$ cat src/rtl/cpu_ctrl_pkg.sv
// Shared types for the hardwired CPU sequencer: opcodes, T-step state and the control word.
// Instruction length lookup lives here so the top and any checker agree on it.
package cpu_ctrl_pkg;

  localparam logic [4:0] OP_LD   = 5'b00000;
  localparam logic [4:0] OP_LDI  = 5'b00001;
  localparam logic [4:0] OP_ST   = 5'b00010;
  localparam logic [4:0] OP_ADD  = 5'b00011;
  localparam logic [4:0] OP_SUB  = 5'b00100;
  localparam logic [4:0] OP_AND  = 5'b00101;
  localparam logic [4:0] OP_OR   = 5'b00110;
  localparam logic [4:0] OP_SHR  = 5'b00111;
  localparam logic [4:0] OP_SHL  = 5'b01000;
  localparam logic [4:0] OP_ROR  = 5'b01001;
  localparam logic [4:0] OP_ROL  = 5'b01010;
  localparam logic [4:0] OP_ADDI = 5'b01011;
  localparam logic [4:0] OP_ANDI = 5'b01100;
  localparam logic [4:0] OP_ORI  = 5'b01101;
  localparam logic [4:0] OP_MUL  = 5'b01110;
  localparam logic [4:0] OP_DIV  = 5'b01111;
  localparam logic [4:0] OP_NEG  = 5'b10000;
  localparam logic [4:0] OP_NOT  = 5'b10001;
  localparam logic [4:0] OP_BR   = 5'b10010;
  localparam logic [4:0] OP_JR   = 5'b10011;
  localparam logic [4:0] OP_JAL  = 5'b10100;
  localparam logic [4:0] OP_IN   = 5'b10101;
  localparam logic [4:0] OP_OUT  = 5'b10110;
  localparam logic [4:0] OP_MFHI = 5'b10111;
  localparam logic [4:0] OP_MFLO = 5'b11000;
  localparam logic [4:0] OP_NOP  = 5'b11001;
  localparam logic [4:0] OP_HALT = 5'b11010;

  // HALTED encodes as 0xF so the debug step output can show the state directly.
  typedef enum logic [3:0] {
    T0 = 4'd0, T1 = 4'd1, T2 = 4'd2, T3 = 4'd3,
    T4 = 4'd4, T5 = 4'd5, T6 = 4'd6, T7 = 4'd7,
    HALTED = 4'hF
  } state_t;

  typedef struct packed {
    logic pc_out, zlo_out, zhi_out, mdr_out, hi_out, lo_out, c_out, inport_out, ba_out, r_out;
    logic pc_enable, pc_increment, ir_enable, mar_enable, mdr_enable, mdr_read, y_enable;
    logic zlo_enable, zhi_enable, hi_enable, lo_enable, r_in, con_enable, outport_enable, ram_enable;
    logic gra, grb, grc, link_in;
  } ctrl_word_t;

  function automatic state_t last_step(input logic [4:0] op);
    case (op)
      OP_LD, OP_ST:                                 return T7;
      OP_MUL, OP_DIV, OP_BR:                        return T6;
      OP_ADD, OP_SUB, OP_AND, OP_OR, OP_SHR, OP_SHL,
      OP_ROR, OP_ROL, OP_ADDI, OP_ANDI, OP_ORI,
      OP_LDI:                                       return T5;
      OP_NEG, OP_NOT, OP_JAL:                       return T4;
      default:                                      return T3;
    endcase
  endfunction

endpackage

$ cat src/rtl/control_unit_if.sv
// Sequencer <-> datapath bundle: opcode/flags in, one-hot strobes and run/step out.
// step_in exists only when CTRL_SINGLE_STEP_EN is defined.
interface control_unit_if #(parameter int STEP_W = 4);
  logic [4:0] opcode;
  logic con_out, stop;
`ifdef CTRL_SINGLE_STEP_EN
  logic step_in;
`endif
  logic pc_out, zlo_out, zhi_out, mdr_out, hi_out, lo_out, c_out, inport_out, ba_out, r_out;
  logic pc_enable, pc_increment, ir_enable, mar_enable, mdr_enable, mdr_read, y_enable;
  logic zlo_enable, zhi_enable, hi_enable, lo_enable, r_in, con_enable, outport_enable, ram_enable;
  logic gra, grb, grc, link_in, run;
  logic [STEP_W-1:0] step;

  modport master (
`ifdef CTRL_SINGLE_STEP_EN
    input step_in,
`endif
    input opcode, con_out, stop,
    output pc_out, zlo_out, zhi_out, mdr_out, hi_out, lo_out, c_out, inport_out, ba_out, r_out,
    output pc_enable, pc_increment, ir_enable, mar_enable, mdr_enable, mdr_read, y_enable,
    output zlo_enable, zhi_enable, hi_enable, lo_enable, r_in, con_enable, outport_enable, ram_enable,
    output gra, grb, grc, link_in, run, step
  );

  modport slave (
`ifdef CTRL_SINGLE_STEP_EN
    output step_in,
`endif
    output opcode, con_out, stop,
    input pc_out, zlo_out, zhi_out, mdr_out, hi_out, lo_out, c_out, inport_out, ba_out, r_out,
    input pc_enable, pc_increment, ir_enable, mar_enable, mdr_enable, mdr_read, y_enable,
    input zlo_enable, zhi_enable, hi_enable, lo_enable, r_in, con_enable, outport_enable, ram_enable,
    input gra, grb, grc, link_in, run, step
  );
endinterface

$ cat src/rtl/ctrl_decode.sv
// Combinational strobe decode from (T-step, opcode, con_out); HALTED yields an all-zero word.
module ctrl_decode
  import cpu_ctrl_pkg::*;
(
  input  state_t     state_i,
  input  logic [4:0] opcode_i,
  input  logic       con_out_i,
  output ctrl_word_t cw_o
);
  logic is_alu, is_imm, is_ldi, is_mem, is_st, is_neg, is_md;

  assign is_alu = opcode_i inside {OP_ADD, OP_SUB, OP_AND, OP_OR, OP_SHR, OP_SHL, OP_ROR, OP_ROL};
  assign is_imm = opcode_i inside {OP_ADDI, OP_ANDI, OP_ORI};
  assign is_ldi = (opcode_i == OP_LDI);
  assign is_mem = opcode_i inside {OP_LD, OP_ST};
  assign is_st  = (opcode_i == OP_ST);
  assign is_neg = opcode_i inside {OP_NEG, OP_NOT};
  assign is_md  = opcode_i inside {OP_MUL, OP_DIV};

  always_comb begin
    cw_o = '0;
    case (state_i)
      T0: begin cw_o.pc_out = 1'b1; cw_o.mar_enable = 1'b1; cw_o.pc_increment = 1'b1; end
      T1: begin cw_o.mdr_read = 1'b1; cw_o.mdr_enable = 1'b1; end
      T2: begin cw_o.mdr_out = 1'b1; cw_o.ir_enable = 1'b1; end
      T3: begin
        if (is_alu || is_imm) begin
          cw_o.grb = 1'b1; cw_o.r_out = 1'b1; cw_o.y_enable = 1'b1;
        end else if (is_ldi || is_mem) begin
          cw_o.grb = 1'b1; cw_o.r_out = 1'b1; cw_o.ba_out = 1'b1; cw_o.y_enable = 1'b1;
        end else if (is_neg) begin
          cw_o.grb = 1'b1; cw_o.r_out = 1'b1; cw_o.zlo_enable = 1'b1;
        end else if (is_md) begin
          cw_o.gra = 1'b1; cw_o.r_out = 1'b1; cw_o.y_enable = 1'b1;
        end else begin
          case (opcode_i)
            OP_BR:   begin cw_o.gra = 1'b1; cw_o.r_out = 1'b1; cw_o.con_enable = 1'b1; end
            OP_JR:   begin cw_o.gra = 1'b1; cw_o.r_out = 1'b1; cw_o.pc_enable = 1'b1; end
            OP_JAL:  begin cw_o.pc_out = 1'b1; cw_o.link_in = 1'b1; end
            OP_IN:   begin cw_o.inport_out = 1'b1; cw_o.gra = 1'b1; cw_o.r_in = 1'b1; end
            OP_OUT:  begin cw_o.gra = 1'b1; cw_o.r_out = 1'b1; cw_o.outport_enable = 1'b1; end
            OP_MFHI: begin cw_o.hi_out = 1'b1; cw_o.gra = 1'b1; cw_o.r_in = 1'b1; end
            OP_MFLO: begin cw_o.lo_out = 1'b1; cw_o.gra = 1'b1; cw_o.r_in = 1'b1; end
            default: ;
          endcase
        end
      end
      T4: begin
        if (is_alu) begin
          cw_o.grc = 1'b1; cw_o.r_out = 1'b1; cw_o.zlo_enable = 1'b1;
        end else if (is_imm || is_ldi || is_mem) begin
          cw_o.c_out = 1'b1; cw_o.zlo_enable = 1'b1;
        end else if (is_neg) begin
          cw_o.zlo_out = 1'b1; cw_o.gra = 1'b1; cw_o.r_in = 1'b1;
        end else if (is_md) begin
          cw_o.grb = 1'b1; cw_o.r_out = 1'b1; cw_o.zlo_enable = 1'b1; cw_o.zhi_enable = 1'b1;
        end else if (opcode_i == OP_BR) begin
          cw_o.pc_out = 1'b1; cw_o.y_enable = 1'b1;
        end else if (opcode_i == OP_JAL) begin
          cw_o.gra = 1'b1; cw_o.r_out = 1'b1; cw_o.pc_enable = 1'b1;
        end
      end
      T5: begin
        if (is_alu || is_imm || is_ldi) begin
          cw_o.zlo_out = 1'b1; cw_o.gra = 1'b1; cw_o.r_in = 1'b1;
        end else if (is_mem) begin
          cw_o.zlo_out = 1'b1; cw_o.mar_enable = 1'b1;
        end else if (is_md) begin
          cw_o.zlo_out = 1'b1; cw_o.lo_enable = 1'b1;
        end else if (opcode_i == OP_BR) begin
          cw_o.c_out = 1'b1; cw_o.zlo_enable = 1'b1;
        end
      end
      T6: begin
        if (is_st) begin
          cw_o.gra = 1'b1; cw_o.r_out = 1'b1; cw_o.mdr_enable = 1'b1;
        end else if (is_mem) begin
          cw_o.mdr_read = 1'b1; cw_o.mdr_enable = 1'b1;
        end else if (is_md) begin
          cw_o.zhi_out = 1'b1; cw_o.hi_enable = 1'b1;
        end else if (opcode_i == OP_BR) begin
          // The CON FF was loaded in T3, so the branch decision is taken live here.
          cw_o.zlo_out = 1'b1; cw_o.pc_enable = con_out_i;
        end
      end
      T7: begin
        if (is_st) begin
          cw_o.ram_enable = 1'b1;
        end else if (is_mem) begin
          cw_o.mdr_out = 1'b1; cw_o.gra = 1'b1; cw_o.r_in = 1'b1;
        end
      end
      default: ;
    endcase
  end
endmodule

$ cat src/rtl/control_unit.sv
// Hardwired CPU sequencer: T-step state register, run/halt, clr masking and strobe fan-out.
// Optional CTRL_SINGLE_STEP_EN: park in T0 after each instruction until a step_in rising edge.
module control_unit
  import cpu_ctrl_pkg::*;
#(
  parameter int STEP_W = 4
) (
  input logic            clk,
  input logic            clr,
  control_unit_if.master bus
);
  state_t     state_q;
  ctrl_word_t cw, cw_m;
  logic       at_last, idle;

  assign at_last = (state_q == last_step(bus.opcode));

`ifdef CTRL_SINGLE_STEP_EN
  logic wait_q, step_in_q, step_rise;
  assign step_rise = bus.step_in & ~step_in_q;
  assign idle      = wait_q;
`else
  assign idle      = 1'b0;
`endif

  always_ff @(posedge clk) begin
    if (clr) begin
      state_q <= T0;
`ifdef CTRL_SINGLE_STEP_EN
      wait_q    <= 1'b0;
      step_in_q <= bus.step_in;
`endif
    end else begin
`ifdef CTRL_SINGLE_STEP_EN
      step_in_q <= bus.step_in;
`endif
      if (state_q == HALTED) begin
        state_q <= HALTED;
`ifdef CTRL_SINGLE_STEP_EN
      end else if (wait_q) begin
        if (bus.stop) state_q <= HALTED;
        else if (step_rise) wait_q <= 1'b0;
`endif
      end else if (state_q == T3 && bus.opcode == OP_HALT) begin
        state_q <= HALTED;
      end else if (at_last) begin
        if (bus.stop) begin
          state_q <= HALTED;
        end else begin
          state_q <= T0;
`ifdef CTRL_SINGLE_STEP_EN
          wait_q  <= 1'b1;
`endif
        end
      end else begin
        state_q <= state_t'(state_q + 4'd1);
      end
    end
  end

  ctrl_decode u_decode (
    .state_i   (state_q),
    .opcode_i  (bus.opcode),
    .con_out_i (bus.con_out),
    .cw_o      (cw)
  );

  // clr and the single-step wait both silence the datapath without touching the decode.
  assign cw_m     = (clr || idle) ? '0 : cw;
  assign bus.run  = (state_q != HALTED) && !idle;
  assign bus.step = clr ? '0 : STEP_W'(state_q);

  assign bus.pc_out         = cw_m.pc_out;
  assign bus.zlo_out        = cw_m.zlo_out;
  assign bus.zhi_out        = cw_m.zhi_out;
  assign bus.mdr_out        = cw_m.mdr_out;
  assign bus.hi_out         = cw_m.hi_out;
  assign bus.lo_out         = cw_m.lo_out;
  assign bus.c_out          = cw_m.c_out;
  assign bus.inport_out     = cw_m.inport_out;
  assign bus.ba_out         = cw_m.ba_out;
  assign bus.r_out          = cw_m.r_out;
  assign bus.pc_enable      = cw_m.pc_enable;
  assign bus.pc_increment   = cw_m.pc_increment;
  assign bus.ir_enable      = cw_m.ir_enable;
  assign bus.mar_enable     = cw_m.mar_enable;
  assign bus.mdr_enable     = cw_m.mdr_enable;
  assign bus.mdr_read       = cw_m.mdr_read;
  assign bus.y_enable       = cw_m.y_enable;
  assign bus.zlo_enable     = cw_m.zlo_enable;
  assign bus.zhi_enable     = cw_m.zhi_enable;
  assign bus.hi_enable      = cw_m.hi_enable;
  assign bus.lo_enable      = cw_m.lo_enable;
  assign bus.r_in           = cw_m.r_in;
  assign bus.con_enable     = cw_m.con_enable;
  assign bus.outport_enable = cw_m.outport_enable;
  assign bus.ram_enable     = cw_m.ram_enable;
  assign bus.gra            = cw_m.gra;
  assign bus.grb            = cw_m.grb;
  assign bus.grc            = cw_m.grc;
  assign bus.link_in        = cw_m.link_in;
endmodule

$ cat src/flat_wrapper.sv
// flat-port wrapper written by rule: the top's interface ports become plain ports
module control_unit_flat import cpu_ctrl_pkg::*;
#(
  parameter int STEP_W = 4
)
  (clk, clr, bus_opcode, bus_con_out, bus_stop, bus_pc_out, bus_zlo_out, bus_zhi_out, bus_mdr_out, bus_hi_out, bus_lo_out, bus_c_out, bus_inport_out, bus_ba_out, bus_r_out, bus_pc_enable, bus_pc_increment, bus_ir_enable, bus_mar_enable, bus_mdr_enable, bus_mdr_read, bus_y_enable, bus_zlo_enable, bus_zhi_enable, bus_hi_enable, bus_lo_enable, bus_r_in, bus_con_enable, bus_outport_enable, bus_ram_enable, bus_gra, bus_grb, bus_grc, bus_link_in, bus_run, bus_step);
  control_unit_if #(.STEP_W(STEP_W)) bus_i ();
  input logic clk;
  input logic clr;
  input wire logic [$bits(bus_i.opcode)-1:0] bus_opcode;
  input wire logic [$bits(bus_i.con_out)-1:0] bus_con_out;
  input wire logic [$bits(bus_i.stop)-1:0] bus_stop;
  output wire logic [$bits(bus_i.pc_out)-1:0] bus_pc_out;
  output wire logic [$bits(bus_i.zlo_out)-1:0] bus_zlo_out;
  output wire logic [$bits(bus_i.zhi_out)-1:0] bus_zhi_out;
  output wire logic [$bits(bus_i.mdr_out)-1:0] bus_mdr_out;
  output wire logic [$bits(bus_i.hi_out)-1:0] bus_hi_out;
  output wire logic [$bits(bus_i.lo_out)-1:0] bus_lo_out;
  output wire logic [$bits(bus_i.c_out)-1:0] bus_c_out;
  output wire logic [$bits(bus_i.inport_out)-1:0] bus_inport_out;
  output wire logic [$bits(bus_i.ba_out)-1:0] bus_ba_out;
  output wire logic [$bits(bus_i.r_out)-1:0] bus_r_out;
  output wire logic [$bits(bus_i.pc_enable)-1:0] bus_pc_enable;
  output wire logic [$bits(bus_i.pc_increment)-1:0] bus_pc_increment;
  output wire logic [$bits(bus_i.ir_enable)-1:0] bus_ir_enable;
  output wire logic [$bits(bus_i.mar_enable)-1:0] bus_mar_enable;
  output wire logic [$bits(bus_i.mdr_enable)-1:0] bus_mdr_enable;
  output wire logic [$bits(bus_i.mdr_read)-1:0] bus_mdr_read;
  output wire logic [$bits(bus_i.y_enable)-1:0] bus_y_enable;
  output wire logic [$bits(bus_i.zlo_enable)-1:0] bus_zlo_enable;
  output wire logic [$bits(bus_i.zhi_enable)-1:0] bus_zhi_enable;
  output wire logic [$bits(bus_i.hi_enable)-1:0] bus_hi_enable;
  output wire logic [$bits(bus_i.lo_enable)-1:0] bus_lo_enable;
  output wire logic [$bits(bus_i.r_in)-1:0] bus_r_in;
  output wire logic [$bits(bus_i.con_enable)-1:0] bus_con_enable;
  output wire logic [$bits(bus_i.outport_enable)-1:0] bus_outport_enable;
  output wire logic [$bits(bus_i.ram_enable)-1:0] bus_ram_enable;
  output wire logic [$bits(bus_i.gra)-1:0] bus_gra;
  output wire logic [$bits(bus_i.grb)-1:0] bus_grb;
  output wire logic [$bits(bus_i.grc)-1:0] bus_grc;
  output wire logic [$bits(bus_i.link_in)-1:0] bus_link_in;
  output wire logic [$bits(bus_i.run)-1:0] bus_run;
  output wire logic [$bits(bus_i.step)-1:0] bus_step;
  assign bus_i.opcode = bus_opcode;
  assign bus_i.con_out = bus_con_out;
  assign bus_i.stop = bus_stop;
  assign bus_pc_out = bus_i.pc_out;
  assign bus_zlo_out = bus_i.zlo_out;
  assign bus_zhi_out = bus_i.zhi_out;
  assign bus_mdr_out = bus_i.mdr_out;
  assign bus_hi_out = bus_i.hi_out;
  assign bus_lo_out = bus_i.lo_out;
  assign bus_c_out = bus_i.c_out;
  assign bus_inport_out = bus_i.inport_out;
  assign bus_ba_out = bus_i.ba_out;
  assign bus_r_out = bus_i.r_out;
  assign bus_pc_enable = bus_i.pc_enable;
  assign bus_pc_increment = bus_i.pc_increment;
  assign bus_ir_enable = bus_i.ir_enable;
  assign bus_mar_enable = bus_i.mar_enable;
  assign bus_mdr_enable = bus_i.mdr_enable;
  assign bus_mdr_read = bus_i.mdr_read;
  assign bus_y_enable = bus_i.y_enable;
  assign bus_zlo_enable = bus_i.zlo_enable;
  assign bus_zhi_enable = bus_i.zhi_enable;
  assign bus_hi_enable = bus_i.hi_enable;
  assign bus_lo_enable = bus_i.lo_enable;
  assign bus_r_in = bus_i.r_in;
  assign bus_con_enable = bus_i.con_enable;
  assign bus_outport_enable = bus_i.outport_enable;
  assign bus_ram_enable = bus_i.ram_enable;
  assign bus_gra = bus_i.gra;
  assign bus_grb = bus_i.grb;
  assign bus_grc = bus_i.grc;
  assign bus_link_in = bus_i.link_in;
  assign bus_run = bus_i.run;
  assign bus_step = bus_i.step;
  control_unit #(.STEP_W(STEP_W)) u_core (.clk(clk), .clr(clr), .bus(bus_i));
endmodule
$ cat config.mk
export PLATFORM = ihp-sg13g2
export DESIGN_NAME = control_unit_flat
export DESIGN_NICKNAME = d
export VERILOG_FILES = /design/src/rtl/cpu_ctrl_pkg.sv /design/src/rtl/control_unit_if.sv /design/src/rtl/ctrl_decode.sv /design/src/rtl/control_unit.sv /design/src/flat_wrapper.sv
export SDC_FILE = /design/constraint.sdc
export NUM_CORES = 1
export LEC_CHECK = 0
export ABC_AREA = 0
export BUFFER_PORTS_ARGS = -buffer_cell sg13g2_buf_2
export CAP_MARGIN = 20
export CORE_MARGIN = 25
export CORE_UTILIZATION = 45
export CTS_CLUSTER_DIAMETER = 60
export DETAILED_ROUTE_END_ITERATION = 16
export PLACE_DENSITY_LB_ADDON = 0.2
export SYNTH_ARGS = -nofsm -noshare
export SYNTH_HDL_FRONTEND = slang
export SYNTH_SLANG_ARGS = --single-unit
$ cat constraint.sdc
create_clock -name clk -period 1.5 [get_ports clk]
set_clock_uncertainty 0.1 [all_clocks]
set_input_delay 0.3 -clock clk [delete_from_list [all_inputs] [get_ports clk]]
set_output_delay 0.3 -clock clk [all_outputs]
set_load 0.1 [all_outputs]
==> results of run 1 <==
## synth_stat cells, drive strengths merged
cell type | n | area [µm²]
nor2 | 28 | 203
a21oi | 17 | 154
o21ai | 17 | 154
buf | 13 | 120
nand2 | 12 | 87.1
inv | 11 | 63.5
nor3 | 11 | 99.8
nand2b | 8 | 78.0
nand3 | 6 | 54.4
nor4 | 6 | 87.1
mux2 | 5 | 92.5
nor2b | 5 | 45.4
and2 | 4 | 36.3
dfrbpq | 4 | 196
or2 | 4 | 36.3
a21o | 3 | 38.1
a221oi | 3 | 43.5
a22oi | 3 | 32.5
and3 | 3 | 38.1
nand4 | 3 | 32.7
nand3b | 2 | 25.4
xor2 | 2 | 29.0
and4 | 1 | 14.5
or3 | 1 | 12.7
or4 | 1 | 14.5
tiehi | 1 | 7.26
xnor2 | 1 | 14.5
## cell families after synthesis
group | share of synthesized area (%)
AND/OR/NAND/NOR | 47.8
other | 0.401
AO/OA/AOI/OAI | 23.3
buffers and inverters | 10.1
multiplexers | 5.11
XOR/XNOR | 2.40
flip-flops | 10.8
## stage by stage
stage                   hold WS, ns  TNS (ns)  cells  setup slack, ns
after floorplan               0.373     -5.46    178           -0.574
after global placement        0.455     -1.60    289           -0.148
==> key figures, run 1 <==
Floorplanning
  – Die width: 113 µm
  – Initial Util: 47.6%
  – Num ports: 43
  – Row count: 16
  – Die height: 113 µm

Synthesis
  – Synth Instances: 175
  – Post-Synthesis Mean Instance Area: 10.3 µm²
  – Yosys warning count: 1
  – Yosys reg bits: 4
  – Mapped Area: 1810 µm²
  – Post-synthesis cell type count: 34
  – Seq/Total Area, Yosys: 10.8%

Place
  – Final GP Congestion: 0.528
  – Port Buffer Count: 42

Outcome
  – Status: did not finish
  – Tool Error: [ERROR DPL-0038] Utilization greater than 100%, impossible to legalize
  – Stop stage: 3_5_place_dp
==> run 2: changes to the inputs <==
--- a/config.mk
+++ b/config.mk
@@ -8,11 +8,10 @@
 export ABC_AREA = 0
 export BUFFER_PORTS_ARGS = -buffer_cell sg13g2_buf_2
 export CAP_MARGIN = 20
-export CORE_MARGIN = 25
-export CORE_UTILIZATION = 45
-export CTS_CLUSTER_DIAMETER = 60
+export CORE_AREA = 25 25 116 119
 export DETAILED_ROUTE_END_ITERATION = 16
-export PLACE_DENSITY_LB_ADDON = 0.2
+export DIE_AREA = 0 0 141 144
+export PLACE_DENSITY_LB_ADDON = 0.15
 export SYNTH_ARGS = -nofsm -noshare
 export SYNTH_HDL_FRONTEND = slang
 export SYNTH_SLANG_ARGS = --single-unit
==> constraint.sdc (replaced) <==
create_clock -name clk -period 2 [get_ports clk]
set_clock_uncertainty 0.1 [all_clocks]
set_input_delay 0.4 -clock clk [delete_from_list [all_inputs] [get_ports clk]]
set_output_delay 0.4 -clock clk [all_outputs]
set_load 0.1 [all_outputs]
==> key figures, run 2 <==
Floorplanning
  – Initial Util: 22.1%
  – # Taps: 0
  – Row count: 24
  – Die height: approximately 140 µm
  – Core Box Area: between 8000 and 9000 µm²
  – Num ports: 43
  – Die footprint: 20300 µm²
  – Die width: 141 µm

Final layout
  – Ant diodes: 0
  – Layout area overhead: 89.3%
  – Regs by FF count: u_core.state_q: 4 flops
  – Share of layout cells above drive strength 1: 37.8%
  – Most frequent cells in the layout: buf_2, buf_16, nor2_1
  – Post-Layout Cell Count: 238
  – Max reg flops: 4
  – Biggest register: u_core.state_q
  – Nets: between 200 and 250

Worst setup path
  – Crit Path Class: in -> out
  – Reg-to-reg startpoint: u_core.state_q[3]
  – Max Fanout on Critical Path: 6
  – Worst Setup EP: bus_r_out
  – Worst Setup SP: bus_opcode[3]
  – CP endpoint kind: output pin
  – R2r worst-path depth: 5
  – Worst setup SP type: input pin
  – Reg2reg end: u_core.state_q[3]
  – Arrival time worst endpoint: approximately 1.4 ns
  – Worst EP required: 1.50 ns
  – Internal reg-to-reg setup slack: 0.62 ns

Synthesis
  – Mapped Area: 1810 µm²
  – Most numerous cell in the Yosys netlist: nor2_1
  – Post-synthesis cell type count: 34
  – Yosys reg bits: 4
  – Seq/Total Area, Yosys: about 11%
  – Area leader, netlist: nor2_1
  – Yosys warning count: 1
  – Post-Synthesis Mean Instance Area: roughly 10 µm²
  – Post-synth top area share: approximately 11%
  – Synth area leaders: nor2_1, dfrbpq_1, a21oi_1
  – Synth Instances: 175
  – Predominant post-synthesis flop cell: dfrbpq_1
  – Top cells by count, synth: nor2_1, a21oi_1, o21ai_1

STA
  – Relative slew slack: 89.5%
  – RSZ-0062 raised after global routing: true
  – Worst slew pin tran: 0.262 ns
  – Setup_tns: 0 ns
  – Final hold viol count: 0
  – Hold_ws: 0.392 ns
  – Fmax: 520 MHz
  – Final WS setup: 0.0766 ns
  – # setup viols final: 0
  – Max Slew Vio Count: 0
  – Final min period: between 1.5 and 2 ns
  – Period utilization: between 90% and 100%
  – Max-fanout violation count: 0

Global route
  – Total gr overflow: 0
  – Initial antenna violation count: 0
  – GRT Total Usage: 4.08%
  – Vias in the first global route: roughly 1400
  – Largest net degree at the start of global routing: 9
  – First-pass GRT wire length: 9640 µm

Route
  – DR vias: 1418
  – Per-cell routed wire length: approximately 26 µm
  – First-pass iteration count of the detailed router: 4
  – # DRC: 0
  – WL final: around 6200 µm
  – Vias per Instance: 5.96
  – Routed Antenna Nets: 0
  – DRT iter0 DRCs: 52

Outcome
  – Status: finished, final reports clean

Power
  – Static Leak: 339 nW
  – Power per cell area: between 150 and 200 nW/µm²
  – Maximum VDD drop: around 2 mV

Worst hold path
  – Hold Path Class: reg -> reg
  – Hold depth: 3

Run
  – Max Cap Viol: 0

CTS
  – Clock transition at path regs: 0.03 ns
  – Root buf cell: buf_4
  – Clock Sinks: 4
  – Clock Tree Buf Depth: 2
  – Number of CTS-inserted buffers: 3
  – Worst-Skew Late Latency: 0.15 ns
  – H-tree depth: 1
  – Number of hold buffers added after CTS: 0
  – CTS tree: built

Place
  – Placed cell count: 235
  – Post-DP HPWL: 5370 µm
  – Dpl ws: 0.0666 ns
  – Port Buffer Count: 42
  – Final GP Congestion: between 0.5 and 0.6
## run 2: cell counts after synthesis
Identical to the previous run, type by type.
## run 2: worst max-delay path: stages
cell and delay [ns]:
buf_2 0.09, nand2b_2 0.14, nor4_2 0.17, a21oi_1 0.06, o21ai_1 0.14, a21oi_1 0.06, o21ai_1 0.21, buf_16 0.15
## run 2: report_power, final
| part | switching (mW) | internal (mW) |
|---|---|---|
| Clock | 0.0194 | 0.0543 |
| Sequential | 0.0131 | 0.126 |
| Combinational | 0.236 | 0.151 |
| Total | 0.269 | 0.331 |
## run 2: routing by layer
metal   vias to the layer above  track usage (%)  routed length (µm)
Metal5                        -                0                   0
Metal4                        0                0                  69
Metal3                       18             6.10                2610
Metal2                      666             10.7                3520
Metal1                      734                -                   -
## run 2: worst min-delay path by stage
| stage | startpoint | endpoint | slack, ns |
|---|---|---|---|
| final | u_core.state_q[3] | u_core.state_q[3] | 0.39 |
| after global routing | u_core.state_q[3] | u_core.state_q[3] | 0.43 |
| after CTS | u_core.state_q[3] | u_core.state_q[3] | 0.40 |
| after detailed placement | u_core.state_q[3] | u_core.state_q[3] | 0.39 |
| after global placement | u_core.state_q[3] | u_core.state_q[3] | 0.39 |
| after floorplan | u_core.state_q[3] | u_core.state_q[3] | 0.37 |
## run 2: kinds of logic (layout without fill, tap and decap cells)
| kind of cell | count (synthesis) | after routing | share of synthesized area [%] |
|---|---|---|---|
| buffers and inverters | 24 | 84 | 10.1 |
| XOR/XNOR | 3 | 3 | 2.40 |
| multiplexers | 5 | 5 | 5.11 |
| AND/OR/NAND/NOR | 95 | 95 | 47.8 |
| flip-flops | 4 | 4 | 10.8 |
| AO/OA/AOI/OAI | 43 | 43 | 23.3 |
| other | 1 | 4 | 0.401 |
## run 2: final cells by class
| cell class | instances | area, µm² |
|---|---|---|
| fillers | 519 | 4760 |
| multi-input cells | 146 | 1570 |
| repair buffers | 70 | 1520 |
| flip-flops and latches | 4 | 200 |
| inverters | 11 | 67.1 |
| clock buffers | 3 | 43.5 |
| tie cells | 4 | 29.0 |
## run 2: what timing repair did
| action | in CTS | in global routing |
|---|---|---|
| setup buffers | 0 | 0 |
| endpoints found under the setup margin | 0 | 7 |
| resized for setup | 0 | 8 |
## run 2: through the flow
step,power [mW],util (%),cell area [µm²]
after global routing,0.632,41.9,3430
after global placement,0.522,41.0,3360
after floorplan,0.400,-,2070
final,0.600,41.9,3430
after CTS,0.597,41.6,3400
after detailed placement,0.522,41.0,3360
Note: power is estimated with default switching activity, not from simulation.
==> run 3: changes to the inputs <==
==> constraint.sdc (replaced) <==
create_clock -name clk -period 1.71 [get_ports clk]
set_clock_uncertainty 0.1 [all_clocks]
set_input_delay 0.342 -clock clk [delete_from_list [all_inputs] [get_ports clk]]
set_output_delay 0.342 -clock clk [all_outputs]
set_load 0.1 [all_outputs]
==> key figures, run 3 (synthesized netlist as in run 2, its figures left out) <==
Outcome
  – Status: finished, violations left
  – Failing checks: negative setup slack

Global route
  – Largest net degree at the start of global routing: 9
  – Initial antenna violation count: 0
  – First-pass GRT wire length: 10700 µm
  – GRT Total Usage: about 4.6%
  – Vias in the first global route: 1657
  – Total gr overflow: 0

Worst setup path
  – Max Fanout on Critical Path: 4
  – Crit Path Class: in -> out
  – Arrival time worst endpoint: 1.30 ns
  – CP endpoint kind: output pin
  – Worst EP required: ~1.3 ns
  – Worst setup SP type: input pin

CTS
  – H-tree depth: 1
  – Clock Sinks: 4
  – Root buf cell: buf_4
  – Clock transition at path regs: 0.03 ns
  – CTS tree: built
  – Worst-Skew Late Latency: 0.15 ns
  – Number of CTS-inserted buffers: 3
  – Clock Tree Buf Depth: 2
  – Number of hold buffers added after CTS: 0

Route
  – WL final: about 7000 µm
  – Per-cell routed wire length: 23.2 µm
  – # DRC: 0
  – Vias per Instance: 5.37
  – DRT iter0 DRCs: just under 70
  – DR vias: 1626
  – First-pass iteration count of the detailed router: 4
  – Routed Antenna Nets: 0

STA
  – Worst slew pin tran: 0.241 ns
  – Max Slew Vio Count: 0
  – Final WS setup: -0.0293 ns
  – Relative slew slack: 90.4%
  – Setup_tns: -0.0600 ns
  – Period utilization: 102%
  – # setup viols final: 4
  – Fmax: 575 MHz
  – Final min period: 1.74 ns
  – Final hold viol count: 0
  – Max-fanout violation count: 0
  – RSZ-0062 raised after global routing: true

Power
  – Switching Fraction: 42.6%
  – Sw power: 342 µW
  – Power per cell area: between 150 and 200 nW/µm²
  – Clock power frac: 10.8%
  – Int Power: 460 µW
  – Maximum VDD drop: 1.87 mV
  – Static Leak: 298 nW
  – Seq pwr share: 20.4%
  – Gate power share: 68.8%

Final layout
  – Regs by FF count: u_core.state_q: 4 flops
  – Share of layout cells above drive strength 1: 37.6%
  – Non-Filler Cell Area, Final: 4260 µm²
  – Max reg flops: 4
  – Nets: between 300 and 400
  – Ant diodes: 0
  – Most common cell after layout, fill and taps aside: buf_1
  – Layout area overhead: 135%
  – Most frequent cells in the layout: buf_1, buf_16, buf_2
  – Biggest register: u_core.state_q

Place
  – Final GP Congestion: about 0.53
  – Port Buffer Count: between 40 and 50
  – Post-DP HPWL: 5860 µm
  – Placed Area: 3880 µm²

Floorplanning
  – Die width: 141 µm
  – Die height: 144 µm
  – Row count: 24
  – Core Box Area: roughly 8000 µm²
  – # Taps: 0
  – Die footprint: ~20000 µm²
  – Num ports: 43
  – Initial Util: 22.1%

Run
  – Max Cap Viol: 0

Worst hold path
  – Hold Path Class: in -> reg
-- run 3: power groups by stage --
stage | sequential (mW) | combinational (mW) | clock, mW
after global routing | 0.165 | 0.586 | 0.0941
after global placement | 0.161 | 0.498 | 0
after floorplan | 0.153 | 0.334 | 0
after CTS | 0.164 | 0.531 | 0.0890
final | 0.163 | 0.552 | 0.0870
after detailed placement | 0.161 | 0.499 | 0
-- run 3: cell type report --
| cell class | instances | area (µm²) |
|---|---|---|
| Timing Repair Buffer | 135 | 2320 |
| Multi-Input combinational cell | 146 | 1600 |
| Fill cell | 487 | 3920 |
| Clock buffer | 3 | 43.5 |
| Inverter | 11 | 74.4 |
| Tie cell | 4 | 29.0 |
| Sequential cell | 4 | 203 |
-- run 3: what timing repair did --
| action | 4_1_cts | 5_1_grt |
|---|---|---|
| gates cloned | 0 | 0 |
| pin swaps | 11 | 23 |
| setup endpoints to repair | 18 | 18 |
| gates resized for setup | 22 | 13 |
| setup buffers | 11 | 7 |
-- run 3: path summary, 6_finish.rpt --
path / from / to / slack [ns] / cells after the start
worst max-delay path: bus_opcode[3] / bus_gra / -0.03 / 10
worst min-delay path: clr / u_core.state_q[0] / 0.37 / 3
worst max register to register: u_core.state_q[2] / u_core.state_q[3] / 0.25 / 7
worst min register to register: u_core.state_q[3] / u_core.state_q[0] / 0.46 / 3
-- run 3: critical path, cell delays in order --
cell      delay, ns
buf_16         0.06
nand2b_1       0.11
buf_1          0.10
nor4_2         0.11
a21oi_1        0.07
o21ai_1        0.13
buf_1          0.10
nor2_1         0.04
a21oi_2        0.11
buf_16         0.12
-- run 3: per-stage QoR --
stage	power (mW)	hold slack (ns)	setup slack (ns)	cells	utilization, %
6_report	0.802	0.375	-0.0293	303	52.1
5_1_grt	0.845	0.393	-0.0988	303	52.1
3_5_place_dp	0.660	0.399	-0.0759	284	47.4
4_1_cts	0.784	0.375	-0.0131	296	50.5
3_3_place_gp	0.659	0.402	-0.0813	284	47.4
2_1_floorplan	0.487	0.373	-0.448	178	-
-- run 3: layer usage --
layer | global-route usage [%] | share of wire, % | wire length [µm] | vias up
Metal3 | 7.34 | 45 | 3150 | 17
Metal1 | - | - | - | 865
Metal4 | 0 | 1.2 | 86 | 0
Metal5 | 0 | 0 | 0 | -
Metal2 | 11.5 | 54 | 3800 | 744
